The PDK used here is ASAP7 with modified .lib files: the timing, capacitance and power values were changed, while the .lef, .gds and wire RC files are unchanged. All results below are for the modified .lib, and differ from what the original PDK gives.

===== src/rtl/alu_out_sel.sv =====
// alu_out_sel: registered CH-way ALU result selector feeding a two-entry valid/ready skid buffer,
// with zero flag, sticky aux flag and out-of-range select detection.
module alu_out_sel #(
    parameter int N = 4,
    parameter int CH = 4,
    parameter logic [CH-1:0] AUX_MASK = CH'(8),
    localparam int SELW = $clog2(CH)
) (
    input  logic            clk,
    input  logic            rst,
    input  logic            in_valid,
    output logic            in_ready,
    input  logic [SELW-1:0] sel,
    input  logic [N-1:0]    in_data [CH-1:0],
    input  logic [CH-1:0]   in_aux,
    output logic            out_valid,
    input  logic            out_ready,
    output logic [N-1:0]    out_data,
    output logic            out_aux,
    output logic            out_zero,
    output logic            sticky_aux,
    output logic            sel_err,
    input  logic            clr_flags
);
    typedef enum logic [1:0] {EMPTY, ONE, FULL} state_t;
    state_t state_q, state_d;
    // beat layout: {data, aux, zero}
    logic [N+1:0] main_q, main_d, skid_q, skid_d, cap;
    logic in_ready_q, in_ready_d, sticky_aux_q, sticky_aux_d, sel_err_q, sel_err_d;
    logic sel_ok, acc, pop, cap_aux;
    logic [SELW-1:0] idx;
    logic [N-1:0] cap_data;

    assign out_valid  = state_q != EMPTY;
    assign in_ready   = in_ready_q;
    assign out_data   = main_q[N+1:2];
    assign out_aux    = main_q[1];
    assign out_zero   = main_q[0];
    assign sticky_aux = sticky_aux_q;
    assign sel_err    = sel_err_q;

    always_comb begin
        sel_ok = {1'b0, sel} < (SELW+1)'(CH);
        idx = sel_ok ? sel : '0;
        cap_data = in_data[idx];
        cap_aux = sel_ok & in_aux[idx] & AUX_MASK[idx];
        cap = {cap_data, cap_aux, cap_data == '0};
        acc = in_valid & in_ready_q;
        pop = out_valid & out_ready;
        state_d = state_q;
        main_d = main_q;
        skid_d = skid_q;
        case (state_q)
            EMPTY: begin
                if (acc) begin
                    state_d = ONE;
                    main_d = cap;
                end
            end
            ONE: begin
                if (acc && !pop) begin
                    state_d = FULL;
                    skid_d = cap;
                end else if (acc) begin
                    main_d = cap;
                end else if (pop) begin
                    state_d = EMPTY;
                end
            end
            FULL: begin
                if (pop) begin
                    state_d = ONE;
                    main_d = skid_q;
                end
            end
            default: state_d = EMPTY;
        endcase
        in_ready_d = state_d != FULL;
        // a set in the same cycle as a clear wins
        sticky_aux_d = (acc & cap_aux) | (sticky_aux_q & ~clr_flags);
        sel_err_d = (acc & ~sel_ok) | (sel_err_q & ~clr_flags);
    end

    always_ff @(posedge clk or posedge rst) begin
        if (rst) begin
            state_q <= EMPTY;
            main_q <= (N+2)'(1);
            skid_q <= '0;
            in_ready_q <= 1'b1;
            sticky_aux_q <= 1'b0;
            sel_err_q <= 1'b0;
        end else begin
            state_q <= state_d;
            main_q <= main_d;
            skid_q <= skid_d;
            in_ready_q <= in_ready_d;
            sticky_aux_q <= sticky_aux_d;
            sel_err_q <= sel_err_d;
        end
    end
endmodule


===== config.mk =====
export PLATFORM = asap7
export DESIGN_NAME = alu_out_sel
export DESIGN_NICKNAME = d
export VERILOG_FILES = /design/src/rtl/alu_out_sel.sv
export SDC_FILE = /design/constraint.sdc
export NUM_CORES = 1
export LEC_CHECK = 0
export ABC_AREA = 1
export BUFFER_PORTS_ARGS = -buffer_cell BUFx4_ASAP7_75t_R
export CAP_MARGIN = 0
export CORE_UTILIZATION = 30
export CORNER = TC
export CTS_CLUSTER_SIZE = 16
export DETAILED_ROUTE_END_ITERATION = 10
export PLACE_DENSITY = 0.65
export SLEW_MARGIN = 20
export SYNTH_ARGS = -nofsm -noshare
export SYNTH_HDL_FRONTEND = slang
export SYNTH_SLANG_ARGS = --single-unit
export TC_NLDM_LIB_FILES = /design/modified/asap7sc7p5t_AO_RVT_TT_nldm_211120.lib /design/modified/asap7sc7p5t_INVBUF_RVT_TT_nldm_220122.lib /design/modified/asap7sc7p5t_OA_RVT_TT_nldm_211120.lib /design/modified/asap7sc7p5t_SIMPLE_RVT_TT_nldm_211120.lib /design/modified/asap7sc7p5t_SEQ_RVT_TT_nldm_220123.lib

===== constraint.sdc =====
# times in ps, capacitances in fF
create_clock -name clk -period 350 [get_ports clk]
set_input_delay 70 -clock clk [delete_from_list [all_inputs] [get_ports clk]]
set_output_delay 70 -clock clk [all_outputs]
set_load 1 [all_outputs]

===== asap7_excerpts/config.mk =====
# From asap7/config.mk (excerpt)
# A value set with ?= is a default, which the design's own settings replace.
export DONT_USE_CELLS          = *x1p*_ASAP7* *xp*_ASAP7*
export DONT_USE_CELLS          += SDF* ICG*
export IO_PLACER_H             ?= M4
export IO_PLACER_V             ?= M5
export PLACE_DENSITY ?= 0.60
export MIN_ROUTING_LAYER       ?= M2
export MIN_CLK_ROUTING_LAYER   ?= M4
export MAX_ROUTING_LAYER       ?= M7

===== asap7_excerpts/tech.lef =====
# From asap7/lef/asap7_tech_1x_201209.lef (excerpt)
LAYER M1
  TYPE ROUTING ;
  DIRECTION VERTICAL ;
  PITCH 0.036 ;
  WIDTH 0.018 ;
END M1
LAYER M2
  TYPE ROUTING ;
  DIRECTION HORIZONTAL ;
  WIDTH 0.018 ;
  PITCH 0.045 0.036 ;
END M2
LAYER M3
  TYPE ROUTING ;
  DIRECTION VERTICAL ;
  PITCH 0.036 ;
  WIDTH 0.018 ;
END M3
LAYER M4
  TYPE ROUTING ;
  DIRECTION HORIZONTAL ;
  PITCH 0.048 ;
  WIDTH 0.024 ;
END M4
LAYER M5
  TYPE ROUTING ;
  DIRECTION VERTICAL ;
  PITCH 0.048 ;
  WIDTH 0.024 ;
END M5
LAYER M6
  TYPE ROUTING ;
  DIRECTION HORIZONTAL ;
  PITCH 0.064 ;
  WIDTH 0.032 ;
END M6
LAYER M7
  TYPE ROUTING ;
  DIRECTION VERTICAL ;
  PITCH 0.064 ;
  WIDTH 0.032 ;
  TYPE ROUTING ;
  DIRECTION VERTICAL ;
END M7
# From asap7/lef/asap7sc7p5t_28_R_1x_220121a.lef (excerpt)
SITE asap7sc7p5t
  CLASS CORE ;
  SIZE 0.054 BY 0.270 ;
END asap7sc7p5t

===== asap7_excerpts/setRC.tcl =====
# From asap7/setRC.tcl (excerpt)
# Resistance in kohm and capacitance in fF, per um of wire. Final timing uses extracted values instead.
set_layer_rc -layer M2 -resistance 4.62311E-02 -capacitance 1.84542E-01
set_layer_rc -layer M3 -resistance 3.63251E-02 -capacitance 1.53955E-01
set_layer_rc -layer M4 -resistance 2.03083E-02 -capacitance 1.89434E-01
set_layer_rc -layer M5 -resistance 1.93005E-02 -capacitance 1.71593E-01
set_layer_rc -layer M6 -resistance 1.18619E-02 -capacitance 1.76146E-01
set_layer_rc -layer M7 -resistance 1.25311E-02 -capacitance 1.47030E-01
set_wire_rc -signal -resistance 3.23151E-02 -capacitance 1.73323E-01
set_wire_rc -clock -resistance 5.13971E-02 -capacitance 1.44549E-01

===== asap7_excerpts/modified/cells.lib =====
/* modified .lib: these are not the original PDK's values */
/* An excerpt, not the whole library; the values are the modified ones that the flow read. It holds,
   for a selection of cell families, the type with the most total area after synthesis of the first
   run. It also covers part of the worst setup path after layout of the first run. Delay tables are
   given for some arcs of that path, cut to the rows and columns near its slews and loads. Further
   tables are examples, with their first few index points only. All files have the units and
   conditions of the first. Everything else is left out. */
/* /design/modified/asap7sc7p5t_AO_RVT_TT_nldm_211120.lib (modified) */
library (asap7sc7p5t_AO_RVT_TT_nldm_211120) {
  delay_model : table_lookup;
  capacitive_load_unit (1,ff);
  leakage_power_unit : "1pW";
  time_unit : "1ps";
  voltage_unit : "1V";
  nom_voltage : 0.7;
  lu_table_template (delay_template_7x7_x1) {
    variable_1 : input_net_transition;
    variable_2 : total_output_net_capacitance;
  }
  cell (AO21x1_ASAP7_75t_R) {
    area : 0.08748;
    leakage_power () {
      value : 148.026;
    }
    pin (Y) {
      direction : output;
      function : "(A1 * A2) + (B)";
      max_capacitance : 46.08;
      timing () {
        related_pin : "A1";
        timing_sense : positive_unate;
        timing_type : combinational;
        cell_rise (delay_template_7x7_x1) {
          index_1 ("5, 10");
          index_2 ("0.72, 1.44, 2.88");
          values ( \
            "14.4725, 17.3131, 22.4747", \
            "15.4342, 18.2734, 23.4303" \
          );
        }
      }
    }
    pin (A1) {
      direction : input;
      capacitance : 0.44482;
      rise_capacitance : 0.44482;
      fall_capacitance : 0.437983;
    }
    pin (A2) {
      direction : input;
      capacitance : 0.456016;
      rise_capacitance : 0.456016;
      fall_capacitance : 0.455688;
    }
    pin (B) {
      direction : input;
      capacitance : 0.45659;
      rise_capacitance : 0.451608;
      fall_capacitance : 0.45659;
    }
  }
}
/* /design/modified/asap7sc7p5t_INVBUF_RVT_TT_nldm_220122.lib (modified) */
library (asap7sc7p5t_INVBUF_RVT_TT_nldm_211120) {
  lu_table_template (delay_template_7x7_x1) {
    variable_1 : input_net_transition;
    variable_2 : total_output_net_capacitance;
  }
  cell (BUFx4_ASAP7_75t_R) {
    area : 0.10206;
    pin (Y) {
      direction : output;
      function : "A";
      max_capacitance : 184.32;
      timing () {
        related_pin : "A";
        timing_sense : positive_unate;
        timing_type : combinational;
        cell_rise (delay_template_7x7_x1) {
          index_1 ("20, 40, 80");
          index_2 ("2.88, 5.76");
          values ( \
            "23.7612, 26.884", \
            "29.2007, 32.3239", \
            "37.4485, 40.729" \
          );
        }
      }
    }
    pin (A) {
      direction : input;
      capacitance : 0.517201;
      rise_capacitance : 0.517201;
      fall_capacitance : 0.51705;
    }
  }
  cell (BUFx4f_ASAP7_75t_R) {
    area : 0.11664;
    leakage_power () {
      value : 204.639;
    }
    pin (Y) {
      direction : output;
      function : "A";
      max_capacitance : 184.32;
    }
    pin (A) {
      direction : input;
      capacitance : 0.964022;
      rise_capacitance : 0.964022;
      fall_capacitance : 0.9636;
    }
  }
  cell (INVx1_ASAP7_75t_R) {
    area : 0.04374;
    leakage_power () {
      value : 70.5991;
    }
    pin (Y) {
      direction : output;
      function : "!A";
      max_capacitance : 46.08;
      timing () {
        related_pin : "A";
        timing_sense : negative_unate;
        timing_type : combinational;
        cell_rise (delay_template_7x7_x1) {
          index_1 ("5, 10, 20");
          index_2 ("0.72, 1.44, 2.88");
          values ( \
            "5.45665, 7.77459, 12.3046", \
            "6.87249, 9.17656, 13.6772", \
            "9.15863, 12.0622, 16.72" \
          );
        }
      }
    }
    pin (A) {
      direction : input;
      capacitance : 0.564134;
      rise_capacitance : 0.564134;
      fall_capacitance : 0.563879;
    }
  }
}
/* /design/modified/asap7sc7p5t_OA_RVT_TT_nldm_211120.lib (modified) */
library (asap7sc7p5t_OA_RVT_TT_nldm_211120) {
  lu_table_template (delay_template_7x7_x1) {
    variable_1 : input_net_transition;
    variable_2 : total_output_net_capacitance;
  }
  power_lut_template (power_template_7x7_x1) {
    variable_1 : input_transition_time;
    variable_2 : total_output_net_capacitance;
  }
  cell (OAI21x1_ASAP7_75t_R) {
    area : 0.11664;
    leakage_power () {
      value : 222.735;
    }
    pin (Y) {
      direction : output;
      function : "(!A1 * !A2) + (!B)";
      max_capacitance : 46.08;
      timing () {
        related_pin : "A1";
        timing_sense : negative_unate;
        timing_type : combinational;
        cell_rise (delay_template_7x7_x1) {
          index_1 ("5, 10, 20");
          index_2 ("0.72, 1.44");
          values ( \
            "7.33544, 9.35879", \
            "8.41251, 10.4562", \
            "10.6466, 12.7963" \
          );
        }
      }
      internal_power () {
        related_pin : "B";
        when : "(!A1 * A2)";
        rise_power (power_template_7x7_x1) {
          index_1 ("5, 10");
          index_2 ("0.72, 1.44, 2.88");
          values ( \
            "0.258412, 0.261188, 0.265647", \
            "0.250885, 0.255912, 0.257739" \
          );
        }
      }
    }
    pin (A1) {
      direction : input;
      capacitance : 1.33488;
      rise_capacitance : 1.33488;
      fall_capacitance : 1.31646;
    }
    pin (A2) {
      direction : input;
      capacitance : 1.143;
      rise_capacitance : 1.143;
      fall_capacitance : 1.14291;
    }
    pin (B) {
      direction : input;
      capacitance : 1.50083;
      rise_capacitance : 1.49826;
      fall_capacitance : 1.50083;
    }
  }
}
/* /design/modified/asap7sc7p5t_SIMPLE_RVT_TT_nldm_211120.lib (modified) */
library (asap7sc7p5t_SIMPLE_RVT_TT_nldm_211120) {
  lu_table_template (delay_template_7x7_x1) {
    variable_1 : input_net_transition;
    variable_2 : total_output_net_capacitance;
  }
  power_lut_template (power_template_7x7_x1) {
    variable_1 : input_transition_time;
    variable_2 : total_output_net_capacitance;
  }
  cell (AND2x2_ASAP7_75t_R) {
    area : 0.08748;
    leakage_power () {
      value : 206.705;
    }
    pin (Y) {
      direction : output;
      function : "(A * B)";
      max_capacitance : 92.16;
      timing () {
        related_pin : "A";
        timing_sense : positive_unate;
        timing_type : combinational;
        cell_rise (delay_template_7x7_x1) {
          index_1 ("5, 10, 20");
          index_2 ("1.44, 2.88");
          values ( \
            "18.4443, 21.8454", \
            "19.594, 22.9849", \
            "21.7853, 25.1703" \
          );
        }
      }
    }
    pin (A) {
      direction : input;
      capacitance : 0.541325;
      rise_capacitance : 0.541325;
      fall_capacitance : 0.526515;
    }
    pin (B) {
      direction : input;
      capacitance : 0.589481;
      rise_capacitance : 0.589148;
      fall_capacitance : 0.589481;
    }
  }
  cell (NAND2x1_ASAP7_75t_R) {
    area : 0.08748;
    leakage_power () {
      value : 92.1479;
    }
    pin (Y) {
      direction : output;
      function : "(!A) + (!B)";
      max_capacitance : 46.08;
    }
    pin (A) {
      direction : input;
      capacitance : 0.92087;
      rise_capacitance : 0.92087;
      fall_capacitance : 0.887193;
    }
    pin (B) {
      direction : input;
      capacitance : 0.921008;
      rise_capacitance : 0.919624;
      fall_capacitance : 0.921008;
    }
  }
  cell (NAND2x2_ASAP7_75t_R) {
    area : 0.1458;
    pin (Y) {
      direction : output;
      function : "(!A) + (!B)";
      max_capacitance : 92.16;
      timing () {
        related_pin : "B";
        timing_sense : negative_unate;
        timing_type : combinational;
        cell_rise (delay_template_7x7_x1) {
          index_1 ("40, 80");
          index_2 ("1.44, 2.88");
          values ( \
            "14.9278, 18.7965", \
            "20.2749, 25.6452" \
          );
        }
      }
    }
    pin (A) {
      direction : input;
      capacitance : 1.78751;
      rise_capacitance : 1.78751;
      fall_capacitance : 1.71821;
    }
    pin (B) {
      direction : input;
      capacitance : 1.89675;
      rise_capacitance : 1.89547;
      fall_capacitance : 1.89675;
    }
  }
  cell (NOR2x1_ASAP7_75t_R) {
    area : 0.08748;
    leakage_power () {
      value : 77.139;
    }
    pin (Y) {
      direction : output;
      function : "(!A * !B)";
      max_capacitance : 46.08;
      timing () {
        related_pin : "A";
        timing_sense : negative_unate;
        timing_type : combinational;
        cell_rise (delay_template_7x7_x1) {
          index_1 ("5, 10, 20");
          index_2 ("0.72, 1.44, 2.88");
          values ( \
            "7.40693, 9.64603, 14.0571", \
            "8.60691, 10.8637, 15.2977", \
            "10.5121, 13.0233, 17.4811" \
          );
        }
      }
      internal_power () {
        related_pin : "B";
        rise_power (power_template_7x7_x1) {
          index_1 ("5, 10");
          index_2 ("0.72, 1.44, 2.88");
          values ( \
            "0.152814, 0.155809, 0.157961", \
            "0.14797, 0.152578, 0.153856" \
          );
        }
      }
    }
    pin (A) {
      direction : input;
      capacitance : 1.02139;
      rise_capacitance : 0.983018;
      fall_capacitance : 1.02139;
    }
    pin (B) {
      direction : input;
      capacitance : 1.03752;
      rise_capacitance : 1.03752;
      fall_capacitance : 1.035;
    }
  }
  cell (OR3x1_ASAP7_75t_R) {
    area : 0.08748;
    leakage_power () {
      value : 151.143;
    }
    pin (Y) {
      direction : output;
      function : "(A) + (B) + (C)";
      max_capacitance : 46.08;
      timing () {
        related_pin : "A";
        timing_sense : positive_unate;
        timing_type : combinational;
        cell_rise (delay_template_7x7_x1) {
          index_1 ("5, 10");
          index_2 ("0.72, 1.44, 2.88");
          values ( \
            "11.9742, 14.7285, 19.9626", \
            "13.4824, 16.2314, 21.4738" \
          );
        }
      }
    }
    pin (A) {
      direction : input;
      capacitance : 0.461377;
      rise_capacitance : 0.461377;
      fall_capacitance : 0.459741;
    }
    pin (B) {
      direction : input;
      capacitance : 0.431388;
      rise_capacitance : 0.42256;
      fall_capacitance : 0.431388;
    }
    pin (C) {
      direction : input;
      capacitance : 0.431611;
      rise_capacitance : 0.421959;
      fall_capacitance : 0.431611;
    }
  }
  cell (TIEHIx1_ASAP7_75t_R) {
    area : 0.04374;
    leakage_power () {
      value : 1.04343;
    }
    pin (H) {
      direction : output;
      function : "1";
    }
  }
}
/* /design/modified/asap7sc7p5t_SEQ_RVT_TT_nldm_220123.lib (modified) */
library (asap7sc7p5t_SEQ_RVT_TT_nldm_220123) {
  lu_table_template (delay_template_7x7) {
    variable_1 : input_net_transition;
    variable_2 : total_output_net_capacitance;
  }
  power_lut_template (passive_power_template_7x1) {
    variable_1 : input_transition_time;
  }
  cell (DFFASRHQNx1_ASAP7_75t_R) {
    area : 0.37908;
    leakage_power () {
      value : 409.748;
    }
    pin (QN) {
      direction : output;
      function : "IQN";
      max_capacitance : 46.08;
      timing () {
        related_pin : "CLK";
        timing_sense : non_unate;
        timing_type : rising_edge;
        cell_fall (delay_template_7x7) {
          index_1 ("20, 40");
          index_2 ("1.44, 2.88, 5.76, 11.52");
          values ( \
            "78.389, 89.6597, 106.315, 133.125", \
            "85.4136, 96.6876, 113.348, 140.177" \
          );
        }
      }
    }
    pin (CLK) {
      direction : input;
      capacitance : 0.393464;
      rise_capacitance : 0.393464;
      fall_capacitance : 0.391932;
      internal_power () {
        when : "(!D * !RESETN * !SETN * !QN)";
        rise_power (passive_power_template_7x1) {
          index_1 ("5, 10, 20");
          values ( \
            "0.242983, 0.240338, 0.235897" \
          );
        }
      }
    }
    pin (D) {
      direction : input;
      capacitance : 0.477427;
      rise_capacitance : 0.477427;
      fall_capacitance : 0.474942;
    }
    pin (RESETN) {
      direction : input;
      capacitance : 0.628821;
      rise_capacitance : 0.628821;
      fall_capacitance : 0.626725;
    }
    pin (SETN) {
      direction : input;
      capacitance : 0.917532;
      rise_capacitance : 0.915654;
      fall_capacitance : 0.917532;
    }
    ff (IQN,IQNN) {
      clear : "!SETN";
      clocked_on : "CLK";
      next_state : "!D";
      preset : "!RESETN";
    }
  }
}

(results with the modified .lib)
# After elaboration in Yosys (flattened, before gate mapping)
# Cells that the tools add are included.
dict set report totals {
  out_inout_bits 10
  in_bits 27
  register_bits 17
  word_cells 44
}
dict set report classes {
  mux 16
  bitwise 8
  magnitude_cmp 1
  eq_ne 5
  reduce_logical 8
}
# op count
set ops {}
lappend ops {{two-way mux 6 bit} 3}
lappend ops {{case mux 6 bit (3 select lines)} 1}
lappend ops {{two-way mux 2 bit} 5}
lappend ops {{binary-select mux 4 bit (select 2 bit)} 1}
lappend ops {{bitwise AND 1 bit} 6}
lappend ops {{inequality test 2 bit (second input constant)} 3}
lappend ops {{case mux 2 bit (3 select lines)} 1}
lappend ops {{binary-select mux 1 bit (select 2 bit)} 2}
lappend ops {{zero test 4 bit} 1}
lappend ops {{two-way mux 4 bit} 1}
lappend ops {{< comparator 2 x 3 -> 1 bit (second input constant)} 1}
lappend ops {{AND reduction 3 bit} 1}
lappend ops {{nonzero test 3 bit} 1}
lappend ops {{== test 2 x 1 -> 1 bit (second input constant)} 1}
lappend ops {{== test 2 bit (second input constant)} 1}
lappend ops {{zero test 2 bit} 1}
lappend ops {{two-way mux 1 bit} 2}
lappend ops {{AND reduction 2 bit} 1}
lappend ops {{nonzero test 2 bit} 1}
lappend ops {{logical AND 1 bit} 1}
lappend ops {{zero test 1 bit} 1}
lappend ops {{inverter 1 bit} 1}
lappend ops {{OR 1 bit} 1}

# Logic depth before layout (Yosys ltp)
# Gate-level depths: netlist of the first run.
dict set report logic_depth {
  depth_word 7
  mapped_depth 7
  depth_no_buf 7
}

# Least setup slack after synthesis of the first run
# Ideal clock, no wire load.
dict set report synth_timing {
  kind {flip-flop to flip-flop}
  start {reg state_q[1]}
  end {reg main_q[1]}
  required_ps 327.3
  arrival_time_ps 200.8
  setup_time_ps 22.7
  stages_incl_launch_ff 7
  synth_period_minus_slack_ps 223.5
  path_slack_ps 126.5
  path_buffers 0
  cell_sequence {DFFASRHQNx1 > NOR2x2 > INVx6 > NAND2x2 > AND2x4 > INVx4 > OA21x2}
}
dict set report synth_between {
  elab_chain_len 6
}
# element line_no
set synth_lines {}
lappend synth_lines {{start, declared} 26} ;# state_t state_q, state_d;
lappend synth_lines {{start signal, assigned} 93} ;# state_q <= state_d;
lappend synth_lines {{nonzero test 2 bit} 34} ;# assign out_valid = state_q != EMPTY;
lappend synth_lines {{bitwise AND 1 bit} 49} ;# pop = out_valid & out_ready;
lappend synth_lines {{zero test 1 bit} 61} ;# if (acc && !pop) begin
lappend synth_lines {{logical AND 1 bit} 61}
lappend synth_lines {{inequality test 2 bit (no source line)} -}
lappend synth_lines {{AND reduction 3 bit (no source line)} -}
lappend synth_lines {{end signal, assigned} 87} ;# main_q <= (N+2)'(1);
lappend synth_lines {{end signal, assigned} 94} ;# main_q <= main_d;
lappend synth_lines {{end, declared} 28} ;# logic [N+1:0] main_q, main_d, skid_q, skid_d, cap;
# Parallel ways exist; a longest one is shown, timed or not.
# A chain may end at the register's enable or synchronous reset.

# Final worst setup path of the first run
dict set report layout_timing {
  start {reg state_q[1]}
  end {out out_valid}
}
dict set report layout_between {
  elab_chain_len 1
}
# element line_no
set layout_lines {}
lappend layout_lines {{nonzero test 2 bit} 34}
lappend layout_lines {{end, declared} 16} ;# output logic out_valid,
# No other way between the ends.

# Use of the excerpt's cells after synthesis of the first run
# cell count area_um2
set synth_cells_by_type {}
lappend synth_cells_by_type {DFFASRHQNx1 17 6.444}
lappend synth_cells_by_type {OAI21x1 14 1.633}
lappend synth_cells_by_type {NOR2x1 16 1.400}
lappend synth_cells_by_type {NAND2x1 10 0.875}
lappend synth_cells_by_type {INVx1 14 0.612}
lappend synth_cells_by_type {AO21x1 6 0.525}
lappend synth_cells_by_type {NAND2x2 2 0.292}
lappend synth_cells_by_type {BUFx4f 2 0.233}
lappend synth_cells_by_type {AND2x2 2 0.175}
lappend synth_cells_by_type {OR3x1 1 0.087}
lappend synth_cells_by_type {TIEHIx1 1 0.044}
lappend synth_cells_by_type {{types not in the excerpt (13)} 31 3.339}
lappend synth_cells_by_type {total 116 15.659}

# Slew, load and delay along the final worst setup path of the first run
# With extracted wires. A load is pins plus wire; the timer also models wire resistance, so a delay can differ from the table's value at that load.
dict set report layout_launch {
  kind {flip-flop to output port}
  launch_clk_at_ps 34.1
}
# cell pins edge_in_out input_wire_delay_ps in_slew_ps fanout load_fF cell_delay_ps out_arrival_ps
set layout_path_arcs {}
lappend layout_path_arcs {DFFASRHQNx1 CLK->QN rise->fall 0.0 22.0 4 5.72 106.5 140.7}
lappend layout_path_arcs {NAND2x2 B->Y fall->rise 0.4 71.2 2 1.33 18.7 159.8}
lappend layout_path_arcs {BUFx4 A->Y rise->rise 0.1 20.2 1 1.19 22.0 181.8}
dict set report layout_capture {
  arrival_time_ps 181.9
  required_ps 280.0
  path_slack_ps 98.1
}

(results with the modified .lib)
==> results.md, run 1 <==
Outcome:
- The run finished with clean final reports.

STA:
- The setup skew after layout is 2.380 ps.
- The final period demand of the worst path is 251.9 ps.
- For the final routed database, the setup TNS stands at 0 ps.
- Setup repair after global routing left no endpoint under its margin.
- The share of the clock period used by the worst path is between 70% and 80%.
- The number of pins exceeding their max-slew limit in the final report is 0.
- The actual slew at the worst max-slew pin is just over 100 ps.
- Setup violations remaining at the end of the flow were counted as 0.
- Timing would allow up to slightly below 4000 MHz.
- The count of final hold-check violations came to 0.
- Setup slack on the critical path of the routed design comes to just under 100 ps.
- The max-slew headroom at the worst pin is between 60 and 70%.

Route:
- The total wirelength of the detailed-routed design is about 270 um.
- The total via count in the routed design is 1065.
- The average wire length per cell after detail routing is 1.263 um.
- For this run, design rule violations remaining after detail routing come to 0.
- The remaining antenna violation count is 0.
- The DRC violation total after the first TritonRoute iteration is 26.
- The via count normalized by instance count is 4.908.
- The detailed-router iteration count before antenna repair is 2.

Critical path:
- The combined buffer and inverter count along the critical path is 1.
- The type of the setup path with the least slack is reg2out.
- The family with the most delay on the worst path is flip-flops.
- The nature of the critical path startpoint is a flop.
- The signal on the critical path passes through NAND2x2 -> BUFx4.
- The largest fanout on the critical path is 4.
- For this run, the slowest stage of the critical path takes 107 ps.
- Data on the critical path is required at its endpoint by 280 ps.
- Data on the critical path arrives at its endpoint at 182 ps.
- The sort of element at the end of the critical path is an output pin.
- The master of the slowest instance on the critical path is DFFASRHQNx1.

GRT:
- The via count of the first global-routing pass is 1135.
- The first global-routing pass estimated roughly 500 um of wire.
- Global routing used under 10% of the available tracks across all layers.
- After global routing the overflow that remains totals 0.
- Entering global routing, the biggest net connects 18 pins.

Synth:
- Counting every instance in the synthesized netlist gives 116.
- For this run, the number of Yosys warnings is 1.
- The mapped netlist covers around 16 um2.
- The share of the Yosys chip area taken by registers is 41.15%.
- The most used flip-flop cell after synthesis is DFFASRHQNx1.
- For this run, asynchronously set or reset flops after synthesis account for 100.0%.
- The count of unique library cells instantiated by Yosys is 24.
- After synthesis the netlist holds a flip-flop and latch count of 17.
- Each instance of the synthesized netlist takes up on average 0.1350 um2.

Cells and area:
- The multi-input combinational cells in the finished layout cover a total of 7.655 um2.
- The filler cells instantiated in the layout total 257.
- Compared with the post-synthesis result, the final layout area differs by 35.10%.
- The number of standard cells in the final layout excluding fillers is 217.
- After the last flow step, the layout net total stands at around 190.
- The sequential cell area is 6.444 um2.
- The final core area utilization is 41.96%.
- Of the cells placed in the final design, the portion with a size suffix greater than 1 is 35.15%.
- The area of all placed cells without fillers is 21.16 um2.
- The repair_antennas step left the layout with diodes totalling 0.

Pwr:
- Summed over all cells, the static leakage comes to 16.75 nW.
- In this run the power density over the cells is 10440 nW/um2.
- The worst-case IR drop observed on VDD is 1.566 mV.

Worst hold path:
- The type of the worst min-delay path is in2reg.

Placement:
- The congestion estimate from routability-driven global placement came to between 0.4 and 0.5.
- The instance area at placement is 20.86 um2.
- Detailed placement ended at an HPWL of 244.1 um.
- The post-placement setup slack is 97.19 ps.
- The count of placed standard cells including taps is 213.
- The total of buffers placed on input and output ports is 33.

Floorplanning:
- The initial standard-cell utilization of the core is 31.06%.
- After floorplanning, the core was sized to cover 50.42 um2.
- The die footprint is between 80 and 90 um2.
- The overall die height is 9.224 um.
- The number of placement rows is 26.
- The overall die width is 9.224 um.
- The top-level port count is 37.

CTS:
- After clock tree synthesis, the clock-pin slew on the worst setup and hold paths is 22 ps.
- The insertion delay of the later-clocked pin in the worst-skew pair is 34 ps.
- The number of hold-repair buffers added at the cts stage is 0.
- TritonCTS built the clock tree.
- In this run the deepest clock path goes through 2 buffers.
- Clock tree synthesis inserted a total of 3 buffers.
- The tree is rooted in a BUFx2.
- The number of H-tree levels is 1.
- The total number of clock tree sinks is 17.
- The number of resized instances in the post-cts repair step is 0.
- The number of setup buffers added after CTS is 0.

Job:
- The number of violations of the max-capacitance limit is 0.
-- layout make-up --
cell class                      instances  area share, %
Multi-Input combinational cell         73          36.18
Sequential cell                        17          30.46
Timing Repair Buffer                   33          15.92
Tap cell                               52          7.167
Inverter                               21          5.376
Tie cell                               17          3.515
Clock buffer                            4          1.378
-- logic make-up (layout without fill, tap and decap cells) --
family / after synthesis / after routing / share of synthesized area, %
compound gates: 38 / 38 / 27.37
buf+inv: 25 / 58 / 9.683
flops: 17 / 17 / 41.15
other cells: 1 / 17 / 0.2793
simple gates: 35 / 35 / 21.51
-- worst register-to-register path, stage by stage (launching register included) --
cell and delay, ps:
DFFASRHQNx1 104, NAND2x1 21, OR3x1 63, NAND2x1 23, OA21x2 17
-- power breakdown --
| group | switching (mW) | internal [mW] |
|---|---|---|
| Combinational | 0.0531 | 0.0495 |
| Clock | 0.0157 | 0.0109 |
| Sequential | 0.0160 | 0.0756 |
| Total | 0.0849 | 0.136 |
-- stage by stage --
stage	total power [mW]	hold slack, ps
6_report	0.2208	37.94
5_1_grt	0.2312	35.75
4_1_cts	0.2233	37.58
3_5_place_dp	0.1971	66.61
3_3_place_gp	0.1954	65.10
2_1_floorplan	0.1645	61.47
-- layout by cell type (no fill, tap or decap), drive strengths merged --
cell,netlist,routed
AND3,1,1
BUF,4,37
AO21,6,6
OA21,8,8
NAND3,1,1
OAI22,5,5
NOR2,17,17
AND2,3,3
INV,21,21
NAND2,12,12
AOI21,4,4
AO32,1,1
DFFASRHQN,17,17
TIEHI,1,17
OAI21,14,14
OR3,1,1
-- worst paths after layout --
path	start	end	slack (ps)	depth (start not counted)
max	state_q[1]	out_valid	98	2
min	clr_flags	sel_err	38	2
max reg2reg	state_q[1]	skid_q[4]	102	4
min reg2reg	main_q[5]	main_q[5]	65	1
max in group asynchronous	rst	main_q[0]	242	2
min in group asynchronous	rst	state_q[0]	48	2
-- synthesized netlist by cell type (all sizes together) (3+ instances only) --
master     count  area, um2
DFFASRHQN     17      6.444
NOR2          17      1.545
AND2           3     0.3208
NAND2         12      1.166
OA21           8     0.8165
AO21           6     0.5249
BUF            4     0.3791
OAI21         14      1.633
AOI21          4     0.4666
INV           21      1.137
OAI22          5     0.7290
-- registers in the layout, indices dropped and copies added, names as in the netlist --
register,cells
in_ready,1
main_q,6
sel_err,1
skid_q,6
state_q,2
sticky_aux,1
-- routing by layer --
metal | wire length (um) | track usage (%) | up-vias
M7 | 0 | 0 | -
M6 | 0 | 0 | 0
M5 | 11 | 2.037 | 0
M4 | 23 | 1.664 | 10
M3 | 125 | 8.416 | 48
M2 | 113 | 9.337 | 557
M1 | - | - | 450
No activity file was read; power rests on OpenSTA's default activity.
==> run 2, diff against run 1 <==
Settings changed: ABC_AREA 1 to 0, PLACE_DENSITY 0.65 to 0.64.
Clock period 350 ps to 235 ps, I/O delays scaled along.
(results with the modified .lib)
==> results.md, run 2 <==
Outcome:
- The run finished with clean final reports.

Route:
- After detailed routing, the average wire length per cell comes to 1.232 um.
- The count of nets left with antenna violations once routing finished came out at 0.
- Detailed routing inserted a total of 1159 vias.
- The detailed-routing wirelength on M2 is 114 um.
- After detailed routing, the number of vias per cell comes to 5.174.
- Summed over all layers, the routed wires come to 276 um.
- The detailed-router iteration count before antenna repair is 2.
- The DRC violation total after the first TritonRoute iteration is 7.
- The DRC violation count after routing is 0.
- After detailed routing, the M4 layer carries 29 um of wire.
- The M3 layer wire length in the routed design is 121 um.

Synth:
- In the synthesized netlist, the number of instances is approximately 120.
- In the post-synthesis netlist, the cell with the most instances is INVx1.
- The average instance area after synthesis is 0.1294 um2.
- The count of unique library cells instantiated by Yosys is 24.
- The most used flip-flop cell after synthesis is DFFASRHQNx1.
- The warning count from the yosys run is 1.
- After synthesis, the most frequently instantiated cells are INVx1, DFFASRHQNx1, AO21x1.
- Summing every instance area after synthesis gives 15.92 um2.
- The area fraction of the dominant cell type after synthesis is 40.48%.
- Of all cell types, the one taking the most synthesized area is DFFASRHQNx1.
- The sequential cell area fraction in the yosys report is 40.48%.
- The share of async-settable or async-resettable flops after synthesis is between 90% and 100%.
- The synthesized design contains 17 register bits.
- After synthesis, the cell types taking the most area are DFFASRHQNx1, AO21x1, INVx1.

CTS:
- The number of H-tree levels is 1.
- The total number of clock tree sinks is 17.
- The number of resized instances in the post-cts repair step is 0.
- The buffer depth of the longest clock path is 2.
- The later pin in the worst-skew pair is clocked with a latency of 34 ps.
- TritonCTS built the clock tree.
- In this run the clock root is driven by a BUFx2.
- The number of hold-repair buffers added at the cts stage is 0.
- In this run the post-CTS setup repair buffer count came out at 0.
- Counting the buffers created by CTS gives 3.
- The clock-pin slew reported for the worst setup and hold paths after clock tree synthesis is ~21 ps.

STA:
- The final-layout setup total negative slack is 0 ps.
- The smallest clock period supported by the final layout is computed as 228.1 ps.
- After layout, the worst path uses 97.07% of the clock period.
- Clock skew on the completed layout was measured at about 2.3 ps.
- Setup repair after global routing left no endpoint under its margin.
- The number of pins exceeding their max-slew limit in the final report is 0.
- The actual slew at the worst max-slew pin is 105.2 ps.
- The worst pin sits at a relative slew slack of 67.13%.
- Hold timing on the final database bottoms out at a slack of 15.37 ps.
- The count of endpoints failing setup in the final report is 0.
- The count of final hold-check violations came to 0.
- The highest attainable clock frequency is between 4000 and 5000 MHz.

Cells and area:
- Compared with the post-synthesis result, the final layout area differs by 32.79%.
- The share of post-route cells with drive strength above 1 is about two fifths.
- The largest registers in the layout are main_q (6), skid_q (6), state_q (2).
- Counting the fill cells in the layout gives 268.
- Once layout is complete, the utilization of the core stands at a little over two fifths.
- The most common cell after layout, fill and taps aside is BUFx4.
- The antenna cell count is 0.
- The top cell types in the final layout, fill and taps aside, are BUFx4, INVx1, DFFASRHQNx1, TIEHIx1, AO21x1.
- The final layout net count is 200.

GRT:
- The via count of the first global-routing pass came to around 1.1k.
- The first global-routing pass estimated between 400 and 500 um of wire.
- The overall overflow remaining after global route is 0.
- Entering global routing, the biggest net connects 18 pins.
- The overall track demand over capacity in global routing is 4.065%.

Floorplanning:
- The initial utilization of the core area, before any placement, comes to 31.34%.
- The die covers 86.19 um2.
- The number of placement rows is 26.
- The top-level port count is 37.
- Measured along the x axis, the die boundary spans between 9 and 10 um.
- The overall die height is 9.284 um.
- The floorplan core area is 50.80 um2.

Placement:
- Detailed placement ended at an HPWL of 230.8 um.
- The total of buffers placed on input and output ports is 33.
- The weighted congestion at the end of routability-driven global placement is 0.5159.

Critical path:
- The master of the slowest instance on the critical path is DFFASRHQNx1.
- The required time at the endpoint of the critical path is 250 ps.
- The combined buffer and inverter count along the critical path is 0.
- The worst setup path is of the reg2reg kind.
- The maximum single-stage delay on the critical path is 92 ps.
- Among cell families on the critical path, the largest total delay comes from flip-flops.
- The signal on the critical path passes through AND3x4 -> AND2x2 -> NOR2x2 -> AO221x1.
- The nature of the critical path startpoint is a flop.
- At the worst endpoint, the arrival time is approximately 240 ps.
- The sort of element at the end of the critical path is a flop.
- Across all register-to-register paths, the minimum setup slack is 7 ps.
- The largest fanout on the critical path is 7.

Pwr:
- The peak supply drop is approximately 2.7 mV.
- Total power for the finished layout comes to 327.8 uW.
- The static power due to leakage is around 17 nW.
- The total power per unit cell area is 15510 nW/um2.

Job:
- The number of violations of the max-capacitance limit is 0.

Worst hold path:
- The type of the worst min-delay path is in2reg.
-- run 2: changes by cell type in the layout (fill, tap and decap cells not counted), moves of 5 or more --
cell	delta
AO21x1	+6
INVx1	+8
NOR2x1	-10
OAI21x1	-6
OAI22x1	-5
OR3x1	+5
-- run 2: power by group --
group	internal, mW	switching [mW]
logic	0.0793	0.0812
registers	0.113	0.0149
clock network	0.0162	0.0232
total	0.209	0.119
-- run 2: kinds of logic (layout without fill, tap and decap cells) --
kind of cell	Yosys count	in the layout	synth area share [%]
buffers and inverters	29	62	11.72
AOI/OAI and AO/OA	40	40	26.10
and+or+nand+nor	36	36	21.43
other	1	17	0.2747
DFF	17	17	40.48
-- run 2: layout make-up --
| type | count | area, um2 | area share, % |
|---|---|---|---|
| multi-input cells | 76 | 7.567 | 35.79 |
| repair buffers | 35 | 3.543 | 16.76 |
| tie cells | 17 | 0.7436 | 3.517 |
| inverters | 23 | 1.035 | 4.897 |
| clock buffers | 4 | 0.2916 | 1.379 |
| flip-flops and latches | 17 | 6.444 | 30.48 |
| well taps | 52 | 1.516 | 7.172 |
-- run 2: worst paths after layout --
check / from / cells past startpoint / to
worst min-delay path: clr_flags / 2 / sel_err
worst min register to register: sel_err / 1 / sel_err
min in group asynchronous: rst / 2 / state_q[0]
worst max-delay path: state_q[1] / 4 / main_q[0]
worst max register to register: state_q[1] / 4 / main_q[0]
max in group asynchronous: rst / 2 / main_q[0]
-- run 2: routing by layer --
metal	GRT usage [%]	share of wire [%]	up-vias
M2	9.029	41	609
M1	-	-	480
M7	0	0	-
M4	1.889	11	14
M6	0	0	0
M3	7.130	44	56
M5	2.022	4.0	0
-- run 2: stage by stage --
step / cell area (um2) / std cells / setup WS (ps)
floorplan: 16.62 / 139 / 6.047
global placement: 20.85 / 220 / 11.92
detailed placement: 20.85 / 220 / 11.61
CTS: 21.14 / 224 / 7.007
global route: 21.14 / 224 / 0.5714
finish: 21.14 / 224 / 6.883
